### src/rtl/traffic_phase_scheduler.sv
// Four-way intersection phase sequencer: demand-driven round-robin green grants
// with minimum/maximum green, fixed yellow and all-red clearance, and emergency preempt.
module traffic_phase_scheduler #(
  parameter int unsigned GREEN_MIN = 4,
  parameter int unsigned GREEN_MAX = 12,
  parameter int unsigned YELLOW_T  = 2,
  parameter int unsigned ALLRED_T  = 1,
  parameter int unsigned CNT_W     = 8
) (
  input  logic       clk,
  input  logic       rst,
  input  logic [3:0] veh_req,
  input  logic       emg_req,
  input  logic [1:0] emg_road,
  output logic [3:0] green,
  output logic [3:0] yellow,
  output logic       all_red,
  output logic [1:0] active_road
);

  typedef enum logic [1:0] {
    IDLE    = 2'd0,
    GREEN   = 2'd1,
    YELLOW  = 2'd2,
    ALL_RED = 2'd3
  } state_t;

  localparam logic [CNT_W-1:0] GMIN_LAST = CNT_W'(GREEN_MIN - 1);
  localparam logic [CNT_W-1:0] GMAX_LAST = CNT_W'(GREEN_MAX - 1);
  localparam logic [CNT_W-1:0] YEL_LAST  = CNT_W'(YELLOW_T - 1);
  localparam logic [CNT_W-1:0] AR_LAST   = CNT_W'(ALLRED_T - 1);

  state_t           state, state_nx;
  logic [CNT_W-1:0] timer, timer_nx;
  logic [1:0]       road_nx;
  logic [1:0]       grant;
  logic [1:0]       cand;
  logic             found;
  logic [3:0]       req_rd;
  logic             any_req;
  logic             others;
  logic             emg_hold;
  logic             emg_other;

  function automatic logic [3:0] lamp(input logic [1:0] r);
    lamp = 4'b1000 >> r;
  endfunction

  // Requests re-indexed by road number (A=0) so road arithmetic indexes directly.
  always_comb begin
    req_rd = '0;
    for (int unsigned i = 0; i < 4; i++) begin
      req_rd[i] = veh_req[3 - i];
    end
  end

  // Round-robin search starts just after the current road; current road is last.
  always_comb begin
    grant = active_road;
    found = 1'b0;
    cand  = '0;
    for (int unsigned k = 1; k <= 4; k++) begin
      cand = active_road + 2'(k);
      if (!found && req_rd[cand]) begin
        grant = cand;
        found = 1'b1;
      end
    end
    if (emg_req) begin
      grant = emg_road;
    end
  end

  assign any_req   = emg_req | (|veh_req);
  assign others    = |(req_rd & ~(4'b0001 << active_road));
  assign emg_hold  = emg_req && (emg_road == active_road);
  assign emg_other = emg_req && (emg_road != active_road);

  always_comb begin
    state_nx = state;
    timer_nx = timer;
    road_nx  = active_road;
    unique case (state)
      IDLE: begin
        timer_nx = '0;
        if (any_req) begin
          state_nx = GREEN;
          road_nx  = grant;
        end
      end
      GREEN: begin
        // GREEN_MAX never forces an exit on its own: the min-green rule already
        // fires whenever another road waits, so the timer only needs to saturate.
        if (emg_other || (others && !emg_hold && timer >= GMIN_LAST)) begin
          state_nx = YELLOW;
          timer_nx = '0;
        end else if (timer != GMAX_LAST) begin
          timer_nx = timer + CNT_W'(1);
        end
      end
      YELLOW: begin
        if (timer == YEL_LAST) begin
          state_nx = ALL_RED;
          timer_nx = '0;
        end else begin
          timer_nx = timer + CNT_W'(1);
        end
      end
      ALL_RED: begin
        if (timer == AR_LAST) begin
          timer_nx = '0;
          if (any_req) begin
            state_nx = GREEN;
            road_nx  = grant;
          end else begin
            state_nx = IDLE;
          end
        end else begin
          timer_nx = timer + CNT_W'(1);
        end
      end
      default: begin
        state_nx = IDLE;
        timer_nx = '0;
      end
    endcase
  end

  // Lamp registers are loaded from the next-state decode so they track state exactly.
  always_ff @(posedge clk) begin
    if (rst) begin
      state       <= IDLE;
      timer       <= '0;
      active_road <= 2'd3;
      green       <= '0;
      yellow      <= '0;
      all_red     <= 1'b1;
    end else begin
      state       <= state_nx;
      timer       <= timer_nx;
      active_road <= road_nx;
      green       <= (state_nx == GREEN)  ? lamp(road_nx) : '0;
      yellow      <= (state_nx == YELLOW) ? lamp(road_nx) : '0;
      all_red     <= (state_nx == IDLE) || (state_nx == ALL_RED);
    end
  end

endmodule

### config.mk
export PLATFORM = asap7
export DESIGN_NAME = traffic_phase_scheduler
export DESIGN_NICKNAME = d
export VERILOG_FILES = /design/src/rtl/traffic_phase_scheduler.sv
export SDC_FILE = /design/constraint.sdc
export NUM_CORES = 1
export LEC_CHECK = 0
export BUFFER_PORTS_ARGS = -buffer_cell BUFx4_ASAP7_75t_R
export CAP_MARGIN = 0
export CORE_ASPECT_RATIO = 2
export CORE_MARGIN = 1
export CORE_UTILIZATION = 45
export CORNER = BC
export DETAILED_ROUTE_END_ITERATION = 12
export GPL_TIMING_DRIVEN = 0
export PLACE_DENSITY_LB_ADDON = 0.15
export SYNTH_ARGS = -nofsm -noshare
export SYNTH_HDL_FRONTEND = slang
export SYNTH_SLANG_ARGS = --single-unit
### constraint.sdc
# times in ps, capacitances in fF
create_clock -name clk -period 276 [get_ports clk]
set_input_delay 55.2 -clock clk [delete_from_list [all_inputs] [get_ports clk]]
set_output_delay 55.2 -clock clk [all_outputs]
set_load 1 [all_outputs]
==> impl_metrics.yaml, run 1 <==
outcome:
  outcome: "finished clean"
timing:
  fmax_mhz: 4630
  min_period_ps: 216
  setup_viol: 0
  finalSetupTns_ps: 0
  worst_pin_slew_ps: 53.5
  fin_ws_ps: 60.1
  whs_ps: 29.9
  fin_crit_sh_pct: 78.2
  hold_viol: 0
  clock-skew-final_ps: 2.60
  finalMaxSlewViolations: 0
  rsz0062_at_grt: "false"
  slew_headroom_pct: 83.3
clock_tree:
  h-tree-depth: 1
  clkSinkCount: 21
  cts_buffer_depth: 2
  root_buffer: "BUFx2"
  cts.clk_slew.worst_paths_ps: 27
  cts_resized: 0
  clock_latency_ps: 35
  cts_setup_buffers: 0
  postCtsHoldBufs: 0
  numCtsBuffers: 3
  cts_tree: "built"
worst_setup_path:
  critPathKind: "flip-flop to flip-flop"
  cp_common_cell: "AOI211x1"
  cp_slowest_cell: "DFFHQNx1"
  cp_num_buf_inv: 0
  cp_slowest_stage_delay_ps: 51
  cp-end-kind: "flip-flop"
  crit_fanout: 6
  cpLargestDelayFamily: "compound AO/OA/AOI/OAI gates"
  crit_required_ps: 304
  setup.worst_path.start_class: "flip-flop"
  arrival_ps: 244
  cp_cell_sequence: "AND5x2, AO32x1, AOI211x1, OA22x2, AOI211x1, AND3x2"
logic_synthesis:
  synth_fp_nets: 150
  postSynthCellCount: 141
  syn-mean-instance-area_um2: 0.126
  yosysTopAreaCellShare_pct: 34.5
  synth.area.top_cells: "DFFHQNx1, AND3x1, INVx1, OA21x2, NAND2x1"
  ys_seq_area_share_pct: 34.5
  ys_warn_count: 1
  ys_seq_elements: 21
  synthFlopType: "DFFHQNx1"
  netlist_area_um2: 17.7
  postSynth.asyncResetShare_pct: 0
  synth_cell_types: 36
  synth_top_area_cell: "DFFHQNx1"
place:
  portBuffers: 17
  dp_worst_setup_slack_ps: 42.7
  post-dp-hpwl_um: 270
  gp_congestion: 0.522
power_and_ir_drop:
  ir_drop_mv: 4.26
  powerDensity_mw_per_mm2: 14600
  p_leak_nw: 12.9
floorplanning:
  die_width_um: 6.44
  io_pins: 20
  coreArea_um2: 37.8
  die_area_um2: 70.0
  initial_core_util_pct: 46.9
  rows: 32
  die_h_um: 10.9
route:
  top_layer: "M5"
  antenna_left: 0
  vias_per_cell: 5.74
  num_vias: 1297
  first_pass_iters: 2
  routed_wl_um: 327
  dr_wl_m3_um: 197
  drt-m2-wl_um: 99
  wl_per_cell_um: 1.45
  drt_iter0_markers: 65
  dr_wl_m4_um: 18
  route.detailed.drc: 0
hold_path:
  hp-class: "input port to flip-flop"
grt:
  grt_first_pass_wirelength_um: 560
  grt_pass1_vias: 1333
  overflow: 0
  grt_usage_pct: 5.97
  grt_max_degree: 13
layout:
  fin_nets: 172
  drive_above_1_share_pct: 37.0
  area_growth_pct: 22.9
  antennaDiodeCount: 0
run:
  maxCapViolations: 0
==> final timing paths <==
kind / cells past startpoint / start / endpoint / slack (ps)
setup / recovery: 6 / timer[4] / timer[2] / 60
hold / removal: 2 / rst / state[0] / 30
setup reg to reg: 6 / timer[4] / timer[2] / 60
hold reg to reg: 2 / timer[5] / timer[5] / 51
==> synth_stat cells, types with 2 or more instances <==
master / number
INVx1: 24
OR5x1: 2
AOI211x1: 3
AO21x1: 4
NAND2x1: 8
AO21x2: 2
OR4x1: 2
AOI221x1: 2
XOR2x2: 3
BUFx2: 2
NOR2x1: 5
BUFx6f: 2
OAI21x1: 3
AND3x2: 2
AND4x2: 3
DFFHQNx1: 21
OR2x2: 3
OR3x1: 4
OA22x2: 2
AND3x1: 15
AOI21x1: 3
OA211x2: 2
AND2x2: 5
OA21x2: 7
==> worst reg2reg max path, stage delays in order (launching register included) <==
cell and delay [ps]:
DFFHQNx1 51, AND5x2 35, AO32x1 22, AOI211x1 12, OA22x2 31, AOI211x1 29, AND3x2 29
==> final cells by class <==
class	count	area, µm²
buffer	5	0.525
timing repair buffer	17	1.74
fill	216	16.0
clock buffer	4	0.452
multi-input combinational	90	9.96
inverter	25	1.12
tap	64	1.87
sequential	21	6.12
==> through the flow <==
| stage | power, mW | std cells | instance area (µm²) | utilization (%) |
|---|---|---|---|---|
| final | 0.317 | 226 | 21.8 | 57.6 |
| after global routing | 0.326 | 226 | 21.8 | 57.6 |
| after CTS | 0.319 | 226 | 21.8 | 57.6 |
| after detailed placement | 0.246 | 222 | 21.3 | 56.4 |
| after global placement | 0.245 | 222 | 21.3 | 56.4 |
| after floorplan | 0.222 | 141 | 17.7 | - |
==> registers in the layout, summed over array words and instances (netlist names) <==
register	flops
timer	8
green	4
yellow	4
active_road	2
state	2
all_red	1
==> where the power goes <==
part | switching [mW] | internal, mW
Clock | 0.0362 | 0.0393
Sequential | 0.00495 | 0.128
Combinational | 0.0558 | 0.0529
==> cells in the final DEF (no fill, tap or decap), drive strengths merged, types with 4 or more instances in the layout <==
cell type,instances
NAND2,8
OR2,4
AND3,17
AO21,6
DFFHQN,21
BUF,26
OA21,7
NOR2,5
XOR2,4
AND2,6
INV,25
OR3,4
==> cells by family after synthesis <==
| logic type | share of synthesized area [%] |
|---|---|
| flip-flops | 34.5 |
| AO/OA/AOI/OAI | 22.5 |
| AND/OR/NAND/NOR | 30.0 |
| buffers and inverters | 9.29 |
| XOR/XNOR | 3.70 |
==> metal layers <==
layer  up-vias  GRT usage, %
M1         525             -
M6           0             0
M7           -             0
M5           0          1.96
M3          67          14.7
M2         683          10.2
M4          22          1.32
No activity file was read; power rests on OpenSTA's default activity.
==> inputs of run 2 (changes only) <==
Clock period 276 ps to 218 ps, I/O delays scaled along.
==> run 2 against run 1 <==
  * Die area stayed put
  * Routed wire length did not move
  * Clock skew up 0.31 ps
==> impl_metrics.yaml, run 2 (synthesis gave the netlist of run 1 again) <==
floorplanning:
  coreArea_um2: 37.8
  initial_core_util_pct: 46.9
  rows: 32
  die_area_um2: 70.0
  die_h_um: 10.9
  io_pins: 20
  die_width_um: 6.44
worst_setup_path:
  cp_common_cell: "AOI211x1"
  r2r_slack_ps: 6
  cp-end-kind: "flip-flop"
  crit_required_ps: 245
  r2r_start: "timer[5]"
  r2r-end: "timer[2]"
  setup.worst_path.start_class: "flip-flop"
  cp_slowest_cell: "DFFHQNx1"
  cp_cell_sequence: "AND5x2, AO32x1, AOI211x1, OA22x2, AOI211x1, AND3x2"
  ff2ff_path_depth: 6
  crit_fanout: 6
  arrival_ps: 240
  critPathKind: "flip-flop to flip-flop"
  cp_slowest_stage_delay_ps: 47
timing:
  min_period_ps: 212
  finalSetupTns_ps: 0
  worst_pin_slew_ps: 53.4
  setup_viol: 0
  hold_viol: 0
  finalMaxSlewViolations: 0
  whs_ps: 18.9
  slew_headroom_pct: 83.3
  rsz0062_at_grt: "true"
  fmax_mhz: 4710
  clock-skew-final_ps: 2.91
  fin_crit_sh_pct: 97.4
power_and_ir_drop:
  power_frac_seq_pct: 41.9
  p_leak_nw: 13.5
  power_frac_clock_pct: 23.8
  p_sw_mw: 0.123
  powerDensity_mw_per_mm2: 18200
  p_int_mw: 0.279
  p_sw_share_pct: 30.5
  ir_drop_mv: 5.37
  power_frac_comb_pct: 34.3
route:
  drt_iter0_markers: 83
  num_vias: 1305
  antenna_left: 0
  routed_wl_um: 327
  wl_per_cell_um: 1.43
  vias_per_cell: 5.70
  route.detailed.drc: 0
  dr_wl_m4_um: 15
  first_pass_iters: 2
  dr_wl_m3_um: 198
  drt-m2-wl_um: 101
layout:
  area_growth_pct: 24.4
  n_fill_cell: 216
  utilization_pct: 58.4
  drive_above_1_share_pct: 38.8
  antennaDiodeCount: 0
  largest_reg_flops: 8
  final_common_cell: "INVx1"
  top_regs: "timer (8), green (4), yellow (4)"
  regMostFlops: "timer"
  multiInputGateArea_um2: 9.96
  final_area_um2: 22.1
  fin_nets: 175
  most-common-layout-cells: "INVx1, DFFHQNx1, BUFx4, AND3x1, NAND2x1"
  seqCellArea_um2: 6.14
clock_tree:
  postCtsHoldBufs: 0
  clock_latency_ps: 35
  root_buffer: "BUFx2"
  clkSinkCount: 21
  cts_buffer_depth: 2
  cts.clk_slew.worst_paths_ps: 27
  numCtsBuffers: 3
  cts_tree: "built"
  h-tree-depth: 1
outcome:
  outcome: "finished clean"
place:
  dpl_cell_area_um2: 21.3
  post-dp-hpwl_um: 270
  gp_congestion: 0.522
  portBuffers: 17
grt:
  grt_max_degree: 13
  overflow: 0
  grt_usage_pct: 5.97
  grt_pass1_vias: 1333
  grt_first_pass_wirelength_um: 560
hold_path:
  min_to: "state[0]"
  hp-start: "rst"
  hp-class: "input port to flip-flop"
  hold_depth: 2
run:
  maxCapViolations: 0
==> run 2: changes by cell type in the layout (fill, tap and decap cells not counted) <==
cell,previous run,this run
BUFx3,1,4
DFFHQNx1,21,20
DFFHQNx2,0,1
==> run 2: worst max path at each step <==
stage	slack, ps	endpoint	depth (start not counted)	from
final	6	timer[2]	6	timer[5]
after global routing	0.02	timer[2]	6	timer[5]
after CTS	2	timer[2]	6	timer[4]
after detailed placement	-4	timer[2]	7	veh_req[3]
after global placement	-1	timer[2]	7	veh_req[3]
after floorplan	17	timer[2]	6	timer[4]
==> run 2: worst max-delay path, delay by kind of cell (launching register included) <==
kind / cells / cell delay (ps)
DFF: 1 / 47
AOI/OAI and AO/OA: 4 / 92
and+or+nand+nor: 2 / 64
==> run 2: power groups by stage <==
stage                     combinational, mW  sequential [mW]  clock, mW
after floorplan                       0.108            0.173          0
after global placement                0.136            0.174          0
after detailed placement              0.138            0.174          0
after CTS                             0.138            0.168     0.0968
after global routing                  0.144            0.169      0.100
final                                 0.137            0.168     0.0956
==> run 2: routing by layer <==
layer | global-route usage, % | part of all wire (%) | up-vias
M5 | 1.96 | 3.7 | 0
M1 | - | - | 531
M3 | 14.7 | 61 | 56
M7 | 0 | 0 | -
M2 | 10.2 | 31 | 696
M6 | 0 | 0 | 0
M4 | 1.32 | 4.6 | 22
==> run 2: repair_timing <==
item                                    in CTS  in global routing
endpoints found under the setup margin       0                  6
setup buffers                                0                  3
gates resized for setup                      0                  1
==> run 2: per-stage QoR <==
step | cells | setup WS (ps) | total power, mW
2_1_floorplan | 141 | 17.3 | 0.281
3_3_place_gp | 222 | -1.34 | 0.310
3_5_place_dp | 222 | -3.67 | 0.312
4_1_cts | 226 | 1.96 | 0.403
5_1_grt | 229 | 0.0172 | 0.413
6_report | 229 | 5.69 | 0.401
==> run 2: final cells by class <==
cell class,instances,share of cell area (%)
inverters,25,5.09
flip-flops and latches,21,27.8
well taps,64,8.46
repair buffers,20,9.05
multi-input cells,90,45.1
clock buffers,4,2.05
plain buffers,5,2.38
==> inputs of run 3 (changes only) <==
Settings changed: PLACE_DENSITY set to 0.73, PLACE_DENSITY_LB_ADDON 0.15 to not set.
Clock period 218 ps to 260 ps, I/O delays scaled along.
==> run 3 against run 2 <==
  * Power decreased by 16%
  * Sequential cell count unchanged
  * First-iteration DRC count fell by 63%
  * Maximum frequency down 0.50%
  * Utilization shrank 0.73 points
  * Final cell count is 1.3% lower
  * Critical path depth is the same
  * Via count decreased by 3.2%
  * Global-route usage down 0.15 points
  * Critical path type unchanged
  * Largest cell class unchanged
==> impl_metrics.yaml, run 3 (synthesis gave the netlist of run 1 again) <==
floorplanning:
  die_h_um: 10.9
  io_pins: 20
  rows: 32
  initial_core_util_pct: 46.9
  coreArea_um2: 37.8
  die_width_um: 6.44
  die_area_um2: 70.0
clock_tree:
  cts_tree: "built"
  cts.clk_slew.worst_paths_ps: 27
  cts_resized: 0
  cts_buffer_depth: 2
  numCtsBuffers: 3
  root_buffer: "BUFx2"
  clock_latency_ps: 35
  clkSinkCount: 21
  postCtsHoldBufs: 0
  cts_setup_buffers: 0
  h-tree-depth: 1
grt:
  m3_usage_pct: 15.0
  grt_first_pass_wirelength_um: 543
  grt_max_degree: 13
  m4_usage_pct: 1.32
  grt_usage_pct: 5.82
  use_m2_pct: 8.72
  top_usage_layer: "M3"
  overflow: 0
  grt_pass1_vias: 1330
layout:
  drive_above_1_share_pct: 37.0
  largest_reg_flops: 8
  area_growth_pct: 22.9
  top_regs: "timer (8), green (4), yellow (4)"
  fin_nets: 172
  regMostFlops: "timer"
  most-common-layout-cells: "INVx1, DFFHQNx1, BUFx4, AND3x1, NAND2x1"
  final_common_cell: "INVx1"
  antennaDiodeCount: 0
hold_path:
  hp-start: "rst"
  hp-class: "input port to flip-flop"
  hold_depth: 2
  min_to: "state[0]"
worst_setup_path:
  setup.worst_path.start_class: "flip-flop"
  critPathKind: "flip-flop to flip-flop"
  r2r-end: "timer[2]"
  crit_required_ps: 288
  cp-end-kind: "flip-flop"
  r2r_start: "timer[4]"
  r2r_slack_ps: 47
  crit_fanout: 6
  ff2ff_path_depth: 6
  arrival_ps: 242
timing:
  clock-skew-final_ps: 2.96
  finalMaxSlewViolations: 0
  min_period_ps: 213
  worst_pin_slew_ps: 55.1
  fmax_mhz: 4690
  rsz0062_at_grt: "false"
  slew_headroom_pct: 82.8
  finalSetupTns_ps: 0
  hold_viol: 0
  setup_viol: 0
  fin_crit_sh_pct: 82.1
route:
  drt-m2-wl_um: 93
  routed_wl_um: 321
  vias_per_cell: 5.59
  dr_wl_m3_um: 197
  route.detailed.drc: 0
  drt_iter0_markers: 31
  first_pass_iters: 3
  antenna_left: 0
  dr_wl_m4_um: 14
  wl_per_cell_um: 1.42
  num_vias: 1263
power_and_ir_drop:
  power.total_mw: 0.337
  ir_drop_mv: 6.09
  p_leak_nw: 12.9
  powerDensity_mw_per_mm2: 15500
outcome:
  outcome: "finished clean"
place:
  portBuffers: 17
  gp_congestion: 0.512
  post-dp-hpwl_um: 274
run:
  maxCapViolations: 0
==> run 3: how the worst max path moves through the flow <==
stage                     startpoint         to  slack [ps]  cells after the start
after floorplan              emg_req  yellow[1]          53                      7
after global placement    veh_req[3]   timer[2]          30                      7
after detailed placement  veh_req[3]   timer[2]          29                      7
after CTS                   timer[4]   timer[2]          46                      6
after global routing        timer[4]   timer[2]          38                      6
final                       timer[4]   timer[2]          47                      6
==> run 3: report_power, final <==
part           switching (mW)  internal [mW]
logic                  0.0594         0.0561
clock network          0.0387         0.0418
registers             0.00517          0.136
total                   0.103          0.234
==> run 3: final cells by class <==
cell class	count	area (µm²)
Tap cell	64	1.87
Timing Repair Buffer	17	1.74
Sequential cell	21	6.12
Fill cell	215	16.0
Buffer	5	0.525
Inverter	25	1.12
Multi-Input combinational cell	90	9.96
Clock buffer	4	0.452
==> run 3: metal layers <==
metal | part of all wire (%) | vias to the layer above
M1 | - | 525
M2 | 29 | 667
M4 | 4.4 | 21
M7 | 0 | -
M3 | 61 | 50
M6 | 0 | 0
M5 | 5.0 | 0
==> run 3: critical path: stages (launching register included) <==
cell and delay [ps]:
DFFHQNx1 50, AND5x2 34, AO32x1 21, AOI211x1 12, OA22x2 30, AOI211x1 28, AND3x2 28
==> run 3: stage by stage <==
step                util (%)  std cells  instance area [µm²]  hold WS, ps  worst slack, ps
finish                  57.6        226                 21.8         25.9             46.6
global route            57.6        226                 21.8         26.2             37.9
CTS                     57.6        226                 21.8         26.0             45.8
detailed placement      56.4        222                 21.3         49.4             28.8
global placement        56.4        222                 21.3         48.8             30.2
floorplan                  -        141                 17.7         47.2             52.8
